Note: the PDK is modified. The flow below ran on ASAP7 with modified .lib files, in which the cells' delays, pin capacitances and power were randomly rescaled. The results are therefore not those of the original ASAP7. The other PDK files (.lef, .gds, wire RC) are unchanged.

## src/rtl/riscv_pkg.sv

```systemverilog
// Shared RV32I core constants: datapath width, reset vector, sequential step, PC source encoding.
package riscv_pkg;

    localparam int          XLEN         = 32;
    localparam logic [31:0] RESET_VECTOR = 32'h0000_0000;
    localparam int          PC_INC       = 4;

    localparam logic PCSRC_SEQ    = 1'b0;
    localparam logic PCSRC_BRANCH = 1'b1;

endpackage

```

## src/rtl/pc_adder.sv

```systemverilog
// Unsigned WIDTH-bit adder, modulo 2^WIDTH; carry-out is dropped.
// Purely combinational, zero latency, no flow control.
module pc_adder #(
    parameter int WIDTH = 32
) (
    input  logic [WIDTH-1:0] a,
    input  logic [WIDTH-1:0] b,
    output logic [WIDTH-1:0] sum
);

    assign sum = a + b;

endmodule

```

## src/rtl/next_pc_logic.sv

```systemverilog
// Next-PC select (PC+4 or PC+ImmExt) with misalignment flag; combinational NextPC, pc_q one edge later.
// No backpressure: pc_en=0 stalls pc_q, synchronous active-low reset wins over pc_en.
module next_pc_logic #(
    parameter int               XLEN         = riscv_pkg::XLEN,
    parameter logic [XLEN-1:0]  RESET_VECTOR = riscv_pkg::RESET_VECTOR,
    parameter int               PC_INC       = riscv_pkg::PC_INC
) (
    input  logic            clk,
    input  logic            rst_n,
    input  logic            pc_en,
    input  logic [XLEN-1:0] PC,
    input  logic [XLEN-1:0] ImmExt,
    input  logic            PCSrc,
    output logic [XLEN-1:0] NextPC,
    output logic [XLEN-1:0] pc_q,
    output logic            misaligned
);

    import riscv_pkg::*;

    localparam logic [XLEN-1:0] INC_STEP = XLEN'(PC_INC);

    logic [XLEN-1:0] seqTarget;
    logic [XLEN-1:0] branchTarget;

    pc_adder #(.WIDTH(XLEN)) uSeqAdder (
        .a   (PC),
        .b   (INC_STEP),
        .sum (seqTarget)
    );

    pc_adder #(.WIDTH(XLEN)) uBranchAdder (
        .a   (PC),
        .b   (ImmExt),
        .sum (branchTarget)
    );

    assign NextPC = (PCSrc == PCSRC_BRANCH) ? branchTarget : seqTarget;

    // Informative only: the trap unit decides what to do with a misaligned target.
    assign misaligned = |NextPC[1:0];

    always_ff @(posedge clk) begin
        if (!rst_n) begin
            pc_q <= RESET_VECTOR;
        end else if (pc_en) begin
            pc_q <= NextPC;
        end
    end

endmodule

```

## config.mk

```make
export PLATFORM = asap7
export DESIGN_NAME = next_pc_logic
export DESIGN_NICKNAME = d
export VERILOG_FILES = /design/src/rtl/riscv_pkg.sv /design/src/rtl/pc_adder.sv /design/src/rtl/next_pc_logic.sv
export SDC_FILE = /design/constraint.sdc
export NUM_CORES = 1
export LEC_CHECK = 0
export ABC_AREA = 1
export BUFFER_PORTS_ARGS = -buffer_cell BUFx3_ASAP7_75t_R
export CAP_MARGIN = 40
export CORE_MARGIN = 1.2
export CORE_UTILIZATION = 55
export CORNER = WC
export DETAILED_ROUTE_END_ITERATION = 6
export PLACE_DENSITY = 0.78
export SLEW_MARGIN = 20
export SYNTH_ARGS = -nofsm -noshare
export SYNTH_HDL_FRONTEND = slang
export SYNTH_HIERARCHICAL = 1
export SYNTH_MINIMUM_KEEP_SIZE = 0
export SYNTH_SLANG_ARGS = --single-unit
export TNS_END_PERCENT = 30
export WC_NLDM_LIB_FILES = /design/modified/asap7sc7p5t_AO_RVT_SS_nldm_211120.lib /design/modified/asap7sc7p5t_INVBUF_RVT_SS_nldm_220122.lib /design/modified/asap7sc7p5t_OA_RVT_SS_nldm_211120.lib /design/modified/asap7sc7p5t_SIMPLE_RVT_SS_nldm_211120.lib /design/modified/asap7sc7p5t_SEQ_RVT_SS_nldm_220123.lib
```

## constraint.sdc

```tcl
# times in ps, capacitances in fF
create_clock -name clk -period 335 [get_ports clk]
set_input_delay 16.75 -clock clk [delete_from_list [all_inputs] [get_ports clk]]
set_output_delay 16.75 -clock clk [all_outputs]
set_load 1 [all_outputs]
```

## asap7_excerpts/config.mk

```make
# From asap7/config.mk (excerpt)
# The design's config.mk overrides what is set with ?=.
export DONT_USE_CELLS          = *x1p*_ASAP7* *xp*_ASAP7*
export DONT_USE_CELLS          += SDF* ICG*
export IO_PLACER_H             ?= M4
export IO_PLACER_V             ?= M5
export MIN_ROUTING_LAYER       ?= M2
export MIN_CLK_ROUTING_LAYER   ?= M4
export MAX_ROUTING_LAYER       ?= M7
```

## asap7_excerpts/tech.lef

```lef
# From asap7/lef/asap7_tech_1x_201209.lef (excerpt)
LAYER M1
  TYPE ROUTING ;
  DIRECTION VERTICAL ;
  PITCH 0.036 ;
  WIDTH 0.018 ;
END M1
LAYER M2
  TYPE ROUTING ;
  DIRECTION HORIZONTAL ;
  WIDTH 0.018 ;
  PITCH 0.045 0.036 ;
END M2
LAYER M3
  TYPE ROUTING ;
  DIRECTION VERTICAL ;
  PITCH 0.036 ;
  WIDTH 0.018 ;
END M3
LAYER M4
  TYPE ROUTING ;
  DIRECTION HORIZONTAL ;
  PITCH 0.048 ;
  WIDTH 0.024 ;
END M4
LAYER M5
  TYPE ROUTING ;
  DIRECTION VERTICAL ;
  PITCH 0.048 ;
  WIDTH 0.024 ;
END M5
LAYER M6
  TYPE ROUTING ;
  DIRECTION HORIZONTAL ;
  PITCH 0.064 ;
  WIDTH 0.032 ;
END M6
LAYER M7
  TYPE ROUTING ;
  DIRECTION VERTICAL ;
  PITCH 0.064 ;
  WIDTH 0.032 ;
  TYPE ROUTING ;
  DIRECTION VERTICAL ;
END M7
# From asap7/lef/asap7sc7p5t_28_R_1x_220121a.lef (excerpt)
SITE asap7sc7p5t
  CLASS CORE ;
  SIZE 0.054 BY 0.270 ;
END asap7sc7p5t
```

## asap7_excerpts/setRC.tcl

```tcl
# From asap7/setRC.tcl (excerpt)
# kohm/um and fF/um, for estimates until the routed wires are extracted.
set_layer_rc -layer M2 -resistance 4.62311E-02 -capacitance 1.84542E-01
set_layer_rc -layer M3 -resistance 3.63251E-02 -capacitance 1.53955E-01
set_layer_rc -layer M4 -resistance 2.03083E-02 -capacitance 1.89434E-01
set_layer_rc -layer M5 -resistance 1.93005E-02 -capacitance 1.71593E-01
set_layer_rc -layer M6 -resistance 1.18619E-02 -capacitance 1.76146E-01
set_layer_rc -layer M7 -resistance 1.25311E-02 -capacitance 1.47030E-01
set_wire_rc -signal -resistance 3.23151E-02 -capacitance 1.73323E-01
set_wire_rc -clock -resistance 5.13971E-02 -capacitance 1.44549E-01
```

## asap7_excerpts/modified/cells.lib

```liberty
/* Modified .lib (not the original ASAP7 values) */
/* An excerpt, not the whole library; the values are the modified ones that the flow read. It holds,
   for a selection of cell families, the type with the most total area after synthesis of run 1. It
   also covers part of the worst setup path after layout of run 1. Delay tables are given for some
   arcs of that path, cut to the rows and columns near its slews and loads. Of an arc's conditions,
   only those that set its delay on the path are kept. The other tables are samples, cut to their
   first index points. All files have the units and conditions of the first. Other cells, attributes
   and tables are omitted. */
/* /design/modified/asap7sc7p5t_AO_RVT_SS_nldm_211120.lib (modified) */
library (asap7sc7p5t_AO_RVT_SS_nldm_211120) {
  delay_model : table_lookup;
  capacitive_load_unit (1,ff);
  leakage_power_unit : "1pW";
  time_unit : "1ps";
  voltage_unit : "1V";
  nom_voltage : 0.63;
  lu_table_template (delay_template_7x7_x1) {
    variable_1 : input_net_transition;
    variable_2 : total_output_net_capacitance;
  }
  power_lut_template (power_template_7x7_x1) {
    variable_1 : input_transition_time;
    variable_2 : total_output_net_capacitance;
  }
  cell (AOI21x1_ASAP7_75t_R) {
    area : 0.11664;
    leakage_power () {
      value : 3382.4;
    }
    pin (Y) {
      direction : output;
      function : "(!A1 * !B) + (!A2 * !B)";
      max_capacitance : 23.04;
      timing () {
        related_pin : "B";
        timing_sense : negative_unate;
        timing_type : combinational;
        when : "(A1 * !A2)";
        cell_fall (delay_template_7x7_x1) {
          index_1 ("40, 80");
          index_2 ("0.72, 1.44, 2.88");
          values ( \
            "12.0743, 14.6947, 19.003", \
            "16.3365, 20.1433, 26.1232" \
          );
        }
      }
      internal_power () {
        related_pin : "B";
        when : "(!A1 * !A2)";
        rise_power (power_template_7x7_x1) {
          index_1 ("5, 10, 20");
          index_2 ("0.36, 0.72, 1.44");
          values ( \
            "0.190619, 0.192954, 0.195224", \
            "0.187334, 0.188572, 0.191785", \
            "0.183543, 0.184762, 0.186181" \
          );
        }
      }
    }
    pin (A1) {
      direction : input;
      capacitance : 0.689732;
    }
    pin (A2) {
      direction : input;
      capacitance : 0.593186;
    }
    pin (B) {
      direction : input;
      capacitance : 0.714454;
    }
  }
}
/* /design/modified/asap7sc7p5t_INVBUF_RVT_SS_nldm_220122.lib (modified) */
library (asap7sc7p5t_INVBUF_RVT_SS_nldm_211120) {
  lu_table_template (delay_template_7x7_x1) {
    variable_1 : input_net_transition;
    variable_2 : total_output_net_capacitance;
  }
  power_lut_template (power_template_7x7_x1) {
    variable_1 : input_transition_time;
    variable_2 : total_output_net_capacitance;
  }
  cell (BUFx12f_ASAP7_75t_R) {
    area : 0.26244;
    leakage_power () {
      value : 20254.6;
    }
    pin (Y) {
      direction : output;
      function : "A";
      max_capacitance : 368.64;
    }
    pin (A) {
      direction : input;
      capacitance : 1.45778;
    }
  }
  cell (BUFx3_ASAP7_75t_R) {
    area : 0.08748;
    pin (Y) {
      direction : output;
      function : "A";
      max_capacitance : 92.16;
      timing () {
        related_pin : "A";
        timing_sense : positive_unate;
        timing_type : combinational;
        cell_fall (delay_template_7x7_x1) {
          index_1 ("5, 10, 20");
          index_2 ("1.44, 2.88, 5.76");
          values ( \
            "23.3301, 26.4968, 31.8205", \
            "24.8461, 28.0294, 33.3313", \
            "28.2812, 31.4677, 36.7826" \
          );
        }
      }
    }
    pin (A) {
      direction : input;
      capacitance : 0.393764;
    }
  }
  cell (INVx1_ASAP7_75t_R) {
    area : 0.04374;
    leakage_power () {
      value : 1435.53;
    }
    pin (Y) {
      direction : output;
      function : "!A";
      max_capacitance : 46.08;
      internal_power () {
        related_pin : "A";
        rise_power (power_template_7x7_x1) {
          index_1 ("5, 10, 20");
          index_2 ("0.72, 1.44, 2.88");
          values ( \
            "0.0767027, 0.0778868, 0.0787286", \
            "0.0745101, 0.0761978, 0.0771901", \
            "0.0719977, 0.0731646, 0.074408" \
          );
        }
      }
    }
    pin (A) {
      direction : input;
      capacitance : 0.410924;
    }
  }
  cell (INVx2_ASAP7_75t_R) {
    area : 0.05832;
    pin (Y) {
      direction : output;
      function : "!A";
      max_capacitance : 92.16;
      timing () {
        related_pin : "A";
        timing_sense : negative_unate;
        timing_type : combinational;
        cell_fall (delay_template_7x7_x1) {
          index_1 ("10, 20");
          index_2 ("1.44, 2.88, 5.76");
          values ( \
            "5.77269, 7.93043, 12.2246", \
            "7.72809, 10.2455, 14.5248" \
          );
        }
      }
    }
    pin (A) {
      direction : input;
      capacitance : 0.787646;
    }
  }
}
/* /design/modified/asap7sc7p5t_OA_RVT_SS_nldm_211120.lib (modified) */
library (asap7sc7p5t_OA_RVT_SS_nldm_211120) {
  lu_table_template (delay_template_7x7_x1) {
    variable_1 : input_net_transition;
    variable_2 : total_output_net_capacitance;
  }
  cell (OAI21x1_ASAP7_75t_R) {
    area : 0.11664;
    leakage_power () {
      value : 3512.95;
    }
    pin (Y) {
      direction : output;
      function : "(!A1 * !A2) + (!B)";
      max_capacitance : 46.08;
      timing () {
        related_pin : "A1";
        timing_sense : negative_unate;
        timing_type : combinational;
        cell_rise (delay_template_7x7_x1) {
          index_1 ("5, 10, 20");
          index_2 ("0.72, 1.44, 2.88");
          values ( \
            "12.6942, 16.6222, 24.3576", \
            "13.8792, 17.7886, 25.5796", \
            "16.4207, 20.3398, 28.1451" \
          );
        }
      }
    }
    pin (A1) {
      direction : input;
      capacitance : 0.740333;
    }
    pin (A2) {
      direction : input;
      capacitance : 0.629544;
    }
    pin (B) {
      direction : input;
      capacitance : 0.840643;
    }
  }
}
/* /design/modified/asap7sc7p5t_SIMPLE_RVT_SS_nldm_211120.lib (modified) */
library (asap7sc7p5t_SIMPLE_RVT_SS_nldm_211120) {
  lu_table_template (delay_template_7x7_x1) {
    variable_1 : input_net_transition;
    variable_2 : total_output_net_capacitance;
  }
  power_lut_template (power_template_7x7_x1) {
    variable_1 : input_transition_time;
    variable_2 : total_output_net_capacitance;
  }
  cell (AND2x2_ASAP7_75t_R) {
    area : 0.08748;
    leakage_power () {
      value : 3726.46;
    }
    pin (Y) {
      direction : output;
      function : "(A * B)";
      max_capacitance : 92.16;
      timing () {
        related_pin : "A";
        timing_sense : positive_unate;
        timing_type : combinational;
        cell_rise (delay_template_7x7_x1) {
          index_1 ("5, 10, 20");
          index_2 ("1.44, 2.88, 5.76");
          values ( \
            "27.4817, 32.992, 42.6975", \
            "28.8665, 34.3742, 44.0864", \
            "31.4106, 36.9011, 46.6103" \
          );
        }
      }
    }
    pin (A) {
      direction : input;
      capacitance : 0.429596;
    }
    pin (B) {
      direction : input;
      capacitance : 0.470772;
    }
  }
  cell (FAx1_ASAP7_75t_R) {
    area : 0.20412;
    leakage_power () {
      value : 4167.4;
    }
    pin (CON) {
      direction : output;
      function : "(!A * !B) + (!A * !CI) + (!B * !CI)";
      max_capacitance : 46.08;
      timing () {
        related_pin : "CI";
        timing_sense : negative_unate;
        timing_type : combinational;
        when : "(!A * B)";
        cell_rise (delay_template_7x7_x1) {
          index_1 ("5, 10, 20");
          index_2 ("0.72, 1.44");
          values ( \
            "19.5661, 26.1593", \
            "20.517, 27.1787", \
            "22.409, 29.0756" \
          );
        }
      }
    }
    pin (SN) {
      direction : output;
      function : "(A * B * !CI) + (A * !B * CI) + (!A * B * CI) + (!A * !B * !CI)";
      max_capacitance : 46.08;
    }
    pin (A) {
      direction : input;
      capacitance : 1.29469;
    }
    pin (B) {
      direction : input;
      capacitance : 1.41662;
    }
    pin (CI) {
      direction : input;
      capacitance : 1.075;
    }
  }
  cell (NAND2x1_ASAP7_75t_R) {
    area : 0.08748;
    leakage_power () {
      value : 2457.96;
    }
    pin (Y) {
      direction : output;
      function : "(!A) + (!B)";
      max_capacitance : 46.08;
      internal_power () {
        related_pin : "B";
        rise_power (power_template_7x7_x1) {
          index_1 ("5, 10, 20");
          index_2 ("0.72, 1.44");
          values ( \
            "0.0990938, 0.102193", \
            "0.095024, 0.098905", \
            "0.0918637, 0.0939571" \
          );
        }
      }
    }
    pin (A) {
      direction : input;
      capacitance : 0.675176;
    }
    pin (B) {
      direction : input;
      capacitance : 0.674844;
    }
  }
  cell (NAND3x1_ASAP7_75t_R) {
    area : 0.16038;
    pin (Y) {
      direction : output;
      function : "(!A) + (!B) + (!C)";
      max_capacitance : 46.08;
      timing () {
        related_pin : "A";
        timing_sense : negative_unate;
        timing_type : combinational;
        cell_rise (delay_template_7x7_x1) {
          index_1 ("5, 10, 20");
          index_2 ("1.44, 2.88");
          values ( \
            "16.5871, 24.6571", \
            "17.7698, 26.091", \
            "20.6387, 28.8955" \
          );
        }
      }
    }
    pin (A) {
      direction : input;
      capacitance : 0.879869;
    }
    pin (B) {
      direction : input;
      capacitance : 0.85491;
    }
    pin (C) {
      direction : input;
      capacitance : 0.817074;
    }
  }
  cell (NOR2x1_ASAP7_75t_R) {
    area : 0.08748;
    leakage_power () {
      value : 2596.86;
    }
    pin (Y) {
      direction : output;
      function : "(!A * !B)";
      max_capacitance : 46.08;
      timing () {
        related_pin : "B";
        timing_sense : negative_unate;
        timing_type : combinational;
        cell_rise (delay_template_7x7_x1) {
          index_1 ("20, 40");
          index_2 ("0.72, 1.44");
          values ( \
            "17.0092, 21.8845", \
            "21.108, 27.6678" \
          );
        }
      }
    }
    pin (A) {
      direction : input;
      capacitance : 0.893195;
    }
    pin (B) {
      direction : input;
      capacitance : 0.907871;
    }
  }
  cell (OR2x2_ASAP7_75t_R) {
    area : 0.08748;
    leakage_power () {
      value : 2849.79;
    }
    pin (Y) {
      direction : output;
      function : "(A) + (B)";
      max_capacitance : 92.16;
      timing () {
        related_pin : "A";
        timing_sense : positive_unate;
        timing_type : combinational;
        cell_rise (delay_template_7x7_x1) {
          index_1 ("5, 10, 20");
          index_2 ("1.44, 2.88, 5.76");
          values ( \
            "16.1679, 19.4566, 25.4088", \
            "17.335, 20.6206, 26.5915", \
            "19.5464, 22.8235, 28.7802" \
          );
        }
      }
    }
    pin (A) {
      direction : input;
      capacitance : 0.350045;
    }
    pin (B) {
      direction : input;
      capacitance : 0.360248;
    }
  }
  cell (TIEHIx1_ASAP7_75t_R) {
    area : 0.04374;
    leakage_power () {
      value : 2.36989;
    }
    pin (H) {
      direction : output;
      function : "1";
    }
  }
  cell (XOR2x2_ASAP7_75t_R) {
    area : 0.16038;
    leakage_power () {
      value : 5299.36;
    }
    pin (Y) {
      direction : output;
      function : "(A * !B) + (!A * B)";
      max_capacitance : 92.16;
      timing () {
        related_pin : "A";
        timing_sense : negative_unate;
        timing_type : combinational;
        when : "B";
        cell_fall (delay_template_7x7_x1) {
          index_1 ("20, 40");
          index_2 ("1.44, 2.88");
          values ( \
            "33.0106, 36.4412", \
            "37.1497, 40.5899" \
          );
        }
      }
    }
    pin (A) {
      direction : input;
      capacitance : 0.550716;
    }
    pin (B) {
      direction : input;
      capacitance : 0.585751;
    }
  }
}
/* /design/modified/asap7sc7p5t_SEQ_RVT_SS_nldm_220123.lib (modified) */
library (asap7sc7p5t_SEQ_RVT_SS_nldm_220123) {
  lu_table_template (delay_template_7x7) {
    variable_1 : input_net_transition;
    variable_2 : total_output_net_capacitance;
  }
  cell (DFFHQNx1_ASAP7_75t_R) {
    area : 0.2916;
    leakage_power () {
      value : 8626.18;
    }
    pin (QN) {
      direction : output;
      function : "IQN";
      max_capacitance : 46.08;
      timing () {
        related_pin : "CLK";
        timing_sense : non_unate;
        timing_type : rising_edge;
        cell_rise (delay_template_7x7) {
          index_1 ("5, 10, 20");
          index_2 ("0.72, 1.44");
          values ( \
            "40.6472, 45.1555", \
            "41.7133, 46.2185", \
            "43.8846, 48.387" \
          );
        }
      }
    }
    pin (CLK) {
      direction : input;
      capacitance : 0.294781;
    }
    pin (D) {
      direction : input;
      capacitance : 0.346319;
    }
    ff (IQN,IQNN) {
      clocked_on : "CLK";
      next_state : "!D";
    }
  }
}
```

The following results are with the modified .lib, not the original.
# Cells and area after synthesis of run 1, for the excerpt's cell types
# synth_cell_usage
cell,n,total_area_um2
AOI21x1,266,31.026
NAND2x1,284,24.844
INVx1,382,16.709
DFFHQNx1,32,9.331
XOR2x2,54,8.661
NOR2x1,70,6.124
OR2x2,50,4.374
OAI21x1,22,2.566
AND2x2,24,2.100
BUFx12f,7,1.837
INVx2,31,1.808
BUFx3,8,0.700
FAx1,2,0.408
NAND3x1,2,0.321
TIEHIx1,1,0.044
other types (12),154,22.220
all cells,1389,133.072

# Cell delays on the worst setup path of the routed design of run 1
# Loads are pin plus wire capacitance. Wire resistance can move a delay away from a plain table lookup.
# layout_launch
kind,in2out
port_arrival_ps,16.8
# layout_arcs
cell,arc,edge_in_out,input_wire_delay_ps,input_slew_ps,output_load_fF,arc_delay_ps,out_arrival_ps
BUFx3,A -> Y,fall -> fall,0.0,0.1,4.34,27.6,44.3
NAND2x1,A -> Y,fall -> rise,0.3,21.3,0.56,16.7,61.3
INVx1,A -> Y,rise -> fall,0.0,17.1,1.13,8.8,70.2
FAx1,CI -> CON,fall -> rise,0.1,9.6,1.38,26.6,96.8
AOI21x1,B -> Y,rise -> fall,0.1,49.1,1.44,15.9,112.8
INVx1,A -> Y,fall -> rise,0.1,16.4,0.66,8.3,121.1
AOI21x1,A2 -> Y,rise -> fall,0.0,9.2,2.24,11.7,132.9
NAND3x1,A -> Y,fall -> rise,0.2,18.6,2.27,24.9,157.9
AOI21x1,A2 -> Y,rise -> fall,0.3,44.0,2.56,18.1,176.3
NOR2x1,B -> Y,fall -> rise,0.4,22.7,0.78,18.0,194.6
XOR2x2,A -> Y,rise -> fall,0.1,21.5,0.53,31.2,225.9
INVx1,A -> Y,fall -> rise,0.0,10.7,1.44,10.1,236.0
NAND2x2,B -> Y,rise -> fall,0.1,15.1,1.48,10.6,246.8
NAND2x2,B -> Y,fall -> rise,0.1,13.0,1.53,13.2,260.1
INVx2,A -> Y,rise -> fall,0.2,17.7,0.42,5.5,265.8
BUFx3,A -> Y,fall -> fall,0.0,4.3,1.51,23.2,289.0
# layout_path_end
arrival_ps,289.3
required_time_ps,318.2
slack_ps,29.0

The following results are with the modified .lib, not the original.
==> results by group, run 1 <==
STA
  • Relative slew margins: 56.8%
  • Fin. Hold Viols: 0
  • Worst-margin pin slew: 138 ps
  • RSZ-0062 raised after global routing: no
  • TNS Setup: 0 ps
  • # setup viols final: 0
  • Post-route clock period utilization: 91.3%
  • Max Fclk: 3.27 GHz
  • Max Clock Skew: 0 ps
  • Final critical-path required period: 306 ps
  • Final Max Slew Viols: 0

Global routing
  • Vias in the first global route: 9470
  • Pin count of the biggest net entering global routing: 34
  • Remaining Overflow, GRT: 0
  • GRT Util Overall: 10.1%
  • First-pass GRT wire length: 4280 um

Place
  • Dpl cells: 1717
  • Final estimated routing congestion in global placement: 0.576
  • IO buf count: 132
  • Detail Placement HPWL: 2500 um

Synth
  • Mapped Cells: 1389
  • Yosys reg bits: 32
  • Post-Syn Area: 133 um^2
  • Largest family of logic cells by synthesized area: simple AND/OR/NAND/NOR gates
  • Simple-Gate Fraction of Synth Area: 35.7%
  • Sequential share of the synthesized area: 7.01%
  • Commonest cells post-synth: INVx1, NAND2x1, AOI21x1
  • Syn. warnings: 34
  • Post-synth top area share: 23.3%
  • Adder-cell share of the synthesized area: 0.307%
  • Synth Flop Type: DFFHQNx1
  • Mapped Avg Cell Area: 0.0958 um^2
  • Most common cell in the netlist: INVx1
  • Xor/xnor share of the synthesized area: 8.52%
  • Distinct cells, synth: 27
  • Asr flop ratio synth: 0%
  • Synth top area cells: AOI21x1, NAND2x1, INVx1
  • Top cell type by total area after synthesis: AOI21x1
  • Compound-Gate Fraction of Synth Area: 31.1%

Critical path
  • R2R Setup Slk: 247 ps
  • FF-to-FF End: pc_q[20]
  • R2R depth: 3
  • Crit. Startpoint: PC[0]
  • Endpoint class of the critical path: primary output
  • Worst EP arrival: 289 ps
  • CP endpoint: NextPC[16]
  • Worst Setup Start Kind: input port
  • Maximum fanout along the worst path: 6
  • Worst EP required: 318 ps
  • Setup Crit Path Kind: input port to primary output
  • FF-to-FF Start: pc_q[20]

Floorplanning
  • Rows: 57
  • Die Y: 18.0 um
  • Starting Density: 55.8%
  • Io pins: 133
  • Die area: 322 um^2
  • Chip width: 18.0 um
  • Placeable Area: 239 um^2

Power and ir drop
  • Tot Pwr: 0.000461 W
  • Power density cells: 3080 nW/um^2
  • Static Leakage: 2890 nW
  • Peak supply drop: 2.46 mV

Layout
  • Largest Register: pc_q
  • Antenna diodes: 0
  • Number of flip-flops in the largest register: 32
  • Layout Nets: 1681
  • Finished Layout Cells: 1726
  • Area growth from synthesis to layout: 12.4%
  • Top Registers: pc_q: 32 flops
  • Share of layout cells above drive strength 1: 23.4%
  • Fin util: 62.7%

Routing
  • Final WL: 2640 um
  • Drt first pass iters: 4
  • Routed vias: 10132
  • # DRC: 0
  • Vias per cell: 5.87
  • Routed Antenna Nets: 0
  • DRT iter0 DRCs: 97
  • Routed len/inst: 1.53 um

Status
  • Status: complete, no violations

CTS
  • Root Buffer: BUFx4
  • Post-CTS resize count: 0
  • H-tree depth: 2
  • Clock latency on the worst-skew pair: 68 ps
  • Sink Count: 32
  • CTS tree: done
  • Post-CTS Setup Bufs: 0
  • Total CTS buffers: 5
  • Worst-path clk slew: 23 ps
  • Max Root-Sink Buffers: 2

Hold path
  • Min-delay worst type: input port to flip-flop

Run
  • # Max-Cap Violations: 0
[cell usage in the layout (no fill, tap or decap)]
| cell type | instances |
|---|---|
| AND2x2 | 24 |
| AND3x1 | 2 |
| AOI211x1 | 2 |
| AOI21x1 | 266 |
| AOI22x1 | 51 |
| BUFx2 | 3 |
| BUFx3 | 132 |
| BUFx4 | 5 |
| BUFx4f | 1 |
| BUFx6f | 4 |
| DFFHQNx1 | 32 |
| FAx1 | 2 |
| INVx1 | 382 |
| INVx2 | 31 |
| NAND2x1 | 284 |
| NAND2x2 | 62 |
| NAND3x1 | 2 |
| NOR2x1 | 70 |
| OAI21x1 | 22 |
| OR2x2 | 50 |
| OR2x4 | 4 |
| TIEHIx1 | 3 |
| TIELOx1 | 108 |
| XNOR2x1 | 4 |
| XNOR2x2 | 8 |
| XOR2x1 | 4 |
| XOR2x2 | 54 |
[kinds of logic after synthesis]
group | Yosys count
other | 2
AO/OA/AOI/OAI | 341
adder cells (fa/ha/maj) | 2
AND/OR/NAND/NOR | 498
flip-flops | 32
XOR/XNOR | 70
buffers and inverters | 444
[layer usage]
layer	track usage [%]	wire length, um
M7	0	0
M6	0	0
M5	1.67	61
M4	1.69	239
M3	19.5	1210
M2	25.9	1130
[power by group]
group	switching (W)	internal, W	total [W]	leakage, nW
sequential	0.00000425	0.0000701	0.0000746	252
combinational	0.000195	0.000144	0.000342	2620
clock	0.0000208	0.0000234	0.0000442	21.5
[cell type report]
class / count / area [um^2]
Inverter: 413 / 18.5
Clock buffer: 8 / 0.773
Tie cell: 111 / 4.86
Tap cell: 114 / 3.32
Sequential cell: 32 / 9.33
Multi-Input combinational cell: 911 / 101
Fill cell: 1506 / 88.9
Timing Repair Buffer: 137 / 12.2
[worst min-delay path by stage]
stage | start | end | slack, ps | depth (start not counted)
after floorplan | rst_n | pc_q[29] | 33 | 4
after global placement | pc_q[14] | pc_q[14] | 51 | 3
after detailed placement | pc_q[22] | pc_q[22] | 51 | 3
after CTS | pc_en | pc_q[17] | 12 | 2
after global routing | pc_en | pc_q[17] | 12 | 2
final | pc_en | pc_q[17] | 9 | 2
[per-stage QoR]
step | hold WS, ps | worst slack [ps] | instance area (um^2)
CTS | 12.4 | 27.6 | 150
global placement | 50.6 | 34.6 | 149
finish | 8.84 | 29.0 | 150
floorplan | 33.4 | 86.1 | 138
global route | 12.5 | 15.5 | 150
detailed placement | 51.0 | 28.2 | 149
[critical path, cell delays in order]
cell and delay, ps:
BUFx3 28, NAND2x1 17, INVx1 9, FAx1 27, AOI21x1 16, INVx1 8, AOI21x1 12, NAND3x1 25
AOI21x1 18, NOR2x1 18, XOR2x2 31, INVx1 10, NAND2x2 11, NAND2x2 13, INVx2 6, BUFx3 23
[timing repair]
action	in CTS	in global routing
endpoints found under the setup margin	0	0
endpoints found under the hold margin	2	0
hold buffers	1	0
Power figures use the tool's default switching activity.
==> inputs of run 2 (changes only) <==
CELL_PAD_IN_SITES_DETAIL_PLACEMENT = 0   (was not set)
CELL_PAD_IN_SITES_GLOBAL_PLACEMENT = 1   (was not set)
CORE_UTILIZATION = 49   (was 55)
PLACE_DENSITY = 0.9   (was 0.78)
The following results are with the modified .lib, not the original.
==> run 2 against run 1 <==
Against the previous run:
- die area grew 11%
- register-to-register slack gained 2 ps
- count of clock-buffer cells in the layout shrank 2
- combinational power is essentially flat
- clock skew is the same
- global-route usage shrank 0.73 points
- total power shrank 0.26%
- design area grew 0.15%
- final cell count grew 0.35%
- critical path depth shrank 3
- sequential power is essentially flat
==> results by group, run 2 (synthesis results as in run 1) <==
Status
  • Status: complete, no violations (unchanged)

Place
  • Detail Placement HPWL: 2560 um (was 2500 um)
  • IO buf count: 132 (unchanged)
  • Final estimated routing congestion in global placement: 0.578 (was 0.576)

Layout
  • Fin util: 56.3% (was 62.7%)
  • Top Registers: pc_q: 32 flops (unchanged)
  • Final-layout fill cell count: 1661 (was 1506)
  • Layout Nets: 1681 (unchanged)
  • Area growth from synthesis to layout: 12.6% (was 12.4%)
  • Number of flip-flops in the largest register: 32 (unchanged)
  • Largest Register: pc_q (unchanged)
  • Antenna diodes: 0 (unchanged)
  • Most frequent cells in the layout: INVx1, NAND2x1, AOI21x1 (unchanged)
  • Commonest non-fill, non-tap cell in the layout: INVx1 (unchanged)
  • Share of layout cells above drive strength 1: 23.4% (unchanged)

Floorplanning
  • Starting Density: 50.0% (was 55.8%)
  • Die Y: 18.9 um (was 18.0 um)
  • Placeable Area: 266 um^2 (was 239 um^2)
  • Die area: 356 um^2 (was 322 um^2)
  • Chip width: 18.9 um (was 18.0 um)
  • Rows: 60 (was 57)
  • Io pins: 133 (unchanged)

STA
  • Final Max Slew Viols: 0 (unchanged)
  • TNS Setup: 0 ps (unchanged)
  • Post-route clock period utilization: 91.2% (was 91.3%)
  • Relative slew margins: 57.1% (was 56.8%)
  • # setup viols final: 0 (unchanged)
  • Final critical-path required period: 306 ps (about the same)
  • Max Fclk: 3.27 GHz (about the same)
  • RSZ-0062 raised after global routing: no (unchanged)
  • Max Clock Skew: 0 ps (unchanged)
  • Fin. Hold Viols: 0 (unchanged)
  • Worst-margin pin slew: 137 ps (was 138 ps)

CTS
  • Worst-path clk slew: 26 ps (was 23 ps)
  • Post-CTS resize count: 0 (unchanged)
  • Root Buffer: BUFx4 (unchanged)
  • Sink Count: 32 (unchanged)
  • Clock latency on the worst-skew pair: 68 ps (about the same)
  • Hold-fix buffers at CTS: 0 (was 1)
  • Max Root-Sink Buffers: 2 (unchanged)
  • CTS tree: done (unchanged)
  • H-tree depth: 2 (unchanged)
  • Post-CTS Setup Bufs: 0 (unchanged)
  • Total CTS buffers: 5 (unchanged)

Critical path
  • Maximum fanout along the worst path: 8 (was 6)
  • Worst EP required: 318 ps (about the same)
  • Worst Setup Start Kind: input port (unchanged)
  • Endpoint class of the critical path: primary output (unchanged)
  • FF-to-FF Start: pc_q[6] (was pc_q[20])
  • Setup Crit Path Kind: input port to primary output (unchanged)
  • Worst EP arrival: 289 ps (about the same)
  • Crit. Startpoint: PC[12] (was PC[0])

Routing
  • Drt first pass iters: 4 (unchanged)
  • Routed vias: 9949 (was 10132)
  • # DRC: 0 (unchanged)
  • Vias per cell: 5.74 (was 5.87)
  • Routed len/inst: 1.56 um (was 1.53 um)
  • DRT iter0 DRCs: 96 (was 97)
  • Final WL: 2700 um (was 2640 um)
  • Routed Antenna Nets: 0 (unchanged)

Global routing
  • Pin count of the biggest net entering global routing: 34 (unchanged)
  • First-pass GRT wire length: 4420 um (was 4280 um)
  • Remaining Overflow, GRT: 0 (unchanged)
  • Vias in the first global route: 9447 (was 9470)
  • GRT Util Overall: 9.33% (was 10.1%)

Hold path
  • Min-delay worst type: input port to flip-flop (unchanged)
  • Worst Hold Launch: pc_en (unchanged)

Power and ir drop
  • Peak supply drop: 3.49 mV (was 2.46 mV)
  • Sw power: 0.000221 W (was 0.000220 W)
  • Sw frac: 48.1% (was 47.7%)
  • Part of the power in combinational logic: 74.4% (was 74.2%)
  • Clock power frac: 9.4% (was 9.6%)
  • Power density cells: 3070 nW/um^2 (was 3080 nW/um^2)
  • Sequential power share: 16.2% (about the same)
  • Cell Int Power: 0.000235 W (was 0.000238 W)
  • Static Leakage: 2900 nW (was 2890 nW)

Run
  • # Max-Cap Violations: 0 (unchanged)
## run 2: final cells by class
type / count / area (um^2) / area share, %
tie: 111 / 4.86 / 3.24
multi-input combinational: 911 / 101 / 67.1
timing repair buffer: 137 / 12.3 / 8.20
clock inverter: 2 / 0.117 / 0.0779
sequential: 32 / 9.33 / 6.23
tap: 120 / 3.50 / 2.34
clock buffer: 6 / 0.627 / 0.419
inverter: 413 / 18.5 / 12.4
## run 2: final timing paths
check	to	slack [ps]	depth (start not counted)
min	pc_q[30]	10	2
max	NextPC[28]	29	13
max reg2reg	pc_q[6]	248	3
min reg2reg	pc_q[22]	51	3
## run 2: power by group through the flow
stage	clock, W	sequential [W]	combinational [W]
after floorplan	0	0.0000760	0.000263
after global placement	0	0.0000763	0.000337
after detailed placement	0	0.0000766	0.000340
after CTS	0.0000447	0.0000746	0.000340
after global routing	0.0000476	0.0000751	0.000369
final	0.0000432	0.0000745	0.000342
## run 2: layer usage
metal	track usage (%)	routed length, um	vias to the layer above
M7	0	0	-
M6	0	0	0
M5	1.62	62	0
M4	1.29	190	52
M3	17.0	1170	370
M2	25.4	1280	5088
M1	-	-	4439
## run 2: worst max-delay path, stage by stage
cell and delay [ps]:
BUFx3 31, NAND2x1 30, AOI22x1 20, NAND2x1 22, INVx1 13, NAND2x1 20, NOR2x1 19, AOI21x1 12
XOR2x2 30, OR2x4 29, NAND2x2 15, INVx2 6, BUFx3 23
## run 2: through the flow
| stage | power, W | cell area, um^2 | std cells | hold slack, ps | setup slack (ps) |
|---|---|---|---|---|---|
| global placement | 0.000414 | 149 | 1724 | 50.6 | 32.8 |
| detailed placement | 0.000417 | 149 | 1724 | 51.1 | 28.7 |
| global route | 0.000491 | 150 | 1732 | 12.7 | 10.9 |
| floorplan | 0.000339 | 138 | 1498 | 33.4 | 86.1 |
| CTS | 0.000460 | 150 | 1732 | 11.3 | 28.4 |
| finish | 0.000459 | 150 | 1732 | 10.5 | 29.3 |
==> inputs of run 3 (changes only) <==
ABC_AREA = not set   (was 1)
GPL_ROUTABILITY_DRIVEN = 0   (was not set)
PLACE_DENSITY = 0.89   (was 0.9)
The following results are with the modified .lib, not the original.
==> run 3 against run 2 <==
Against the previous run:
- the run now ends with setup timing unresolved
- wire length is 20% lower
- die area is 22% lower
- area after synthesis down 25%
- core utilization increased by 6.8 points
- maximum frequency down 16%
- design area decreased by 16%
- first-iteration DRC count up 14%
- clock power increased by 2%
- setup slack lost 57 ps
- via count decreased by 23%
- largest cell class unchanged
- largest power group unchanged
==> results by group, run 3 <==
Floorplanning
  • Starting Density: 50.0% (about the same)
  • Io pins: 133 (unchanged)
  • Die area: 278 um^2 (was 356 um^2)
  • Placeable Area: 199 um^2 (was 266 um^2)
  • Rows: 52 (was 60)
  • Chip width: 16.7 um (was 18.9 um)
  • Die Y: 16.7 um (was 18.9 um)

CTS
  • Total CTS buffers: 5 (unchanged)
  • CTS tree: done (unchanged)
  • Root Buffer: BUFx4 (unchanged)
  • Worst-path clk slew: 23 ps (was 26 ps)
  • H-tree depth: 2 (unchanged)
  • Sink Count: 32 (unchanged)
  • Hold-fix buffers at CTS: 0 (unchanged)
  • Clock latency on the worst-skew pair: 67 ps (was 68 ps)
  • Max Root-Sink Buffers: 2 (unchanged)

Synth
  • Top cell type by total area after synthesis: AND2x2 (was AOI21x1)
  • Most common cell in the netlist: AND2x2 (was INVx1)
  • Mapped Cells: 825 (was 1389)
  • Syn. warnings: 34 (unchanged)
  • Distinct cells, synth: 38 (was 27)
  • Synth Flop Type: DFFHQNx1 (unchanged)
  • Commonest cells post-synth: AND2x2, AO21x1, OA21x2 (was INVx1, NAND2x1, AOI21x1)
  • Yosys reg bits: 32 (unchanged)
  • Mapped Avg Cell Area: 0.121 um^2 (was 0.0958 um^2)
  • Synth top area cells: AND2x2, XOR2x2, DFFHQNx1 (was AOI21x1, NAND2x1, INVx1)
  • Post-synth top area share: 12.9% (was 23.3%)
  • Sequential share of the synthesized area: 9.36% (was 7.01%)
  • Post-Syn Area: 99.7 um^2 (was 133 um^2)
  • Asr flop ratio synth: 0% (unchanged)

Hold path
  • Min-delay worst type: input port to flip-flop (unchanged)
  • Worst Hold Launch: rst_n (was pc_en)

Critical path
  • Maximum fanout along the worst path: 4 (was 8)
  • Endpoint class of the critical path: primary output (unchanged)
  • Worst EP arrival: 346 ps (was 289 ps)
  • Worst EP required: 318 ps (about the same)
  • Setup Crit Path Kind: input port to primary output (unchanged)
  • Worst Setup Start Kind: input port (unchanged)
  • FF-to-FF Start: pc_q[31] (was pc_q[6])
  • Crit. Startpoint: ImmExt[11] (was PC[12])

Place
  • IO buf count: 132 (unchanged)
  • Dpl cell area: 121 um^2 (was 149 um^2)
  • Detail Placement HPWL: 1900 um (was 2560 um)
  • Dpl ws: -35.8 ps (was 28.7 ps)

STA
  • Post-route clock period utilization: 108% (was 91.2%)
  • Relative slew margins: 52.4% (was 57.1%)
  • RSZ-0062 raised after global routing: yes (was no)
  • # setup viols final: 18 (was 0)
  • Final critical-path required period: 363 ps (was 306 ps)
  • Max Fclk: 2.76 GHz (was 3.27 GHz)
  • Hold Slack: 27.5 ps (was 10.5 ps)
  • Final Max Slew Viols: 0 (unchanged)
  • Max Clock Skew: 0 ps (unchanged)
  • Worst-margin pin slew: 152 ps (was 137 ps)
  • Fin. Hold Viols: 0 (unchanged)
  • Worst setup margin: -27.7 ps (was 29.3 ps)

Routing
  • Final WL: 2150 um (was 2700 um)
  • M4 WL: 168 um (was 190 um)
  • M2 wire length: 961 um (was 1280 um)
  • Routed vias: 7698 (was 9949)
  • WL M3: 967 um (was 1170 um)
  • # DRC: 0 (unchanged)
  • Routed len/inst: 1.82 um (was 1.56 um)
  • DRT iter0 DRCs: 109 (was 96)
  • Routed Antenna Nets: 0 (unchanged)
  • Vias per cell: 6.50 (was 5.74)
  • Drt first pass iters: 4 (unchanged)

Power and ir drop
  • Peak supply drop: 1.77 mV (was 3.49 mV)
  • Power density cells: 3670 nW/um^2 (was 3070 nW/um^2)
  • Static Leakage: 2910 nW (was 2900 nW)

Layout
  • Share of layout cells above drive strength 1: 62.2% (was 23.4%)
  • Most frequent cells in the layout: AND2x2, BUFx6f, AO21x1, BUFx3, TIELOx1 (was INVx1, NAND2x1, AOI21x1)
  • Layout Nets: 1149 (was 1681)
  • Number of flip-flops in the largest register: 32 (unchanged)
  • Final-layout fill cell count: 1093 (was 1661)
  • Top Registers: pc_q: 32 flops (unchanged)
  • Area growth from synthesis to layout: 26.4% (was 12.6%)
  • Antenna diodes: 0 (unchanged)
  • Largest Register: pc_q (unchanged)
  • Commonest non-fill, non-tap cell in the layout: AND2x2 (was INVx1)
  • Finished Cell Area: 126 um^2 (was 150 um^2)

Global routing
  • M3 Usage GRT: 17.5% (was 17.0%)
  • GRT M2 Usage: 23.8% (was 25.4%)
  • Pin count of the biggest net entering global routing: 34 (unchanged)
  • GRT Util Overall: 9.27% (was 9.33%)
  • First-pass GRT wire length: 3440 um (was 4420 um)
  • GRT Max-Usage Layer: M2 (unchanged)
  • Remaining Overflow, GRT: 0 (unchanged)
  • M4 Use GR: 1.89% (was 1.29%)
  • Vias in the first global route: 7125 (was 9447)

Status
  • Failing checks: setup timing
  • Status: finished with violations (was complete, no violations)

Run
  • # Max-Cap Violations: 0 (unchanged)
-- run 3: cell types whose count changed after synthesis, sizes merged, moves of 49 or more --
| cell | before | now |
|---|---|---|
| INV | 413 | 48 |
| NAND2 | 346 | 6 |
| AOI21 | 266 | 14 |
| AND2 | 24 | 157 |
| AO21 | 0 | 102 |
| OA21 | 0 | 78 |
| NOR2 | 70 | 0 |
| MAJ | 0 | 62 |
| BUF | 31 | 84 |
| AOI22 | 51 | 2 |
-- run 3: worst max-delay path, stage by stage --
cell and delay, ps:
BUFx6f 19, XOR2x2 34, AND2x4 32, AND5x2 42
AO221x1 34, AO21x2 28, AO221x1 29, XOR2x1 28
AND2x2 29, AO21x1 25, BUFx3 27
-- run 3: per-layer routing --
metal / vias up / part of all wire, %
M1: 3163 / -
M2: 4112 / 45
M3: 363 / 45
M4: 60 / 7.8
M5: 0 / 2.5
M6: 0 / 0
M7: - / 0
-- run 3: logic make-up after synthesis --
kind of cell,after synthesis,synth area share [%]
AND/OR/NAND/NOR,219,20.5
other,2,0.0878
buffers and inverters,132,13.4
XOR/XNOR,122,20.1
AO/OA/AOI/OAI,254,28.0
adder cells (fa/ha/maj),64,8.57
flip-flops,32,9.36
-- run 3: timing repair --
action / 4_1_cts / 5_1_grt
gates cloned: 0 / 0
setup buffers: 3 / 2
pin swaps: 51 / 49
resized for setup: 42 / 30
endpoints found under the setup margin: 20 / 22
-- run 3: area by class of cell --
class	count	area (um^2)	share of cell area, %
Timing Repair Buffer	230	28.5	22.6
Inverter	48	2.10	1.67
Sequential cell	32	9.33	7.41
Tap cell	104	3.03	2.41
Tie cell	103	4.51	3.58
Multi-Input combinational cell	659	77.8	61.7
Clock buffer	8	0.773	0.613
-- run 3: path summary, 6_finish.rpt --
path                      to  slack, ps  cells past startpoint
setup reg to reg    pc_q[31]        224                      3
setup / recovery  NextPC[25]        -28                     11
hold reg to reg     pc_q[26]         81                      3
hold / removal      pc_q[19]         28                      3
-- run 3: power breakdown --
part	switching, W	leakage, nW	total [W]	internal (W)
combinational	0.000140	2640	0.000346	0.000204
sequential	0.00000156	249	0.0000721	0.0000703
clock	0.0000208	21.5	0.0000442	0.0000234
-- run 3: stage by stage --
stage | utilization [%] | TNS [ps] | cells | power (W)
2_1_floorplan | - | -224 | 926 | 0.000343
3_3_place_gp | 60.8 | -707 | 1171 | 0.000405
3_5_place_dp | 60.8 | -775 | 1171 | 0.000407
4_1_cts | 62.5 | -326 | 1182 | 0.000458
5_1_grt | 63.2 | -442 | 1184 | 0.000486
6_report | 63.2 | -297 | 1184 | 0.000463
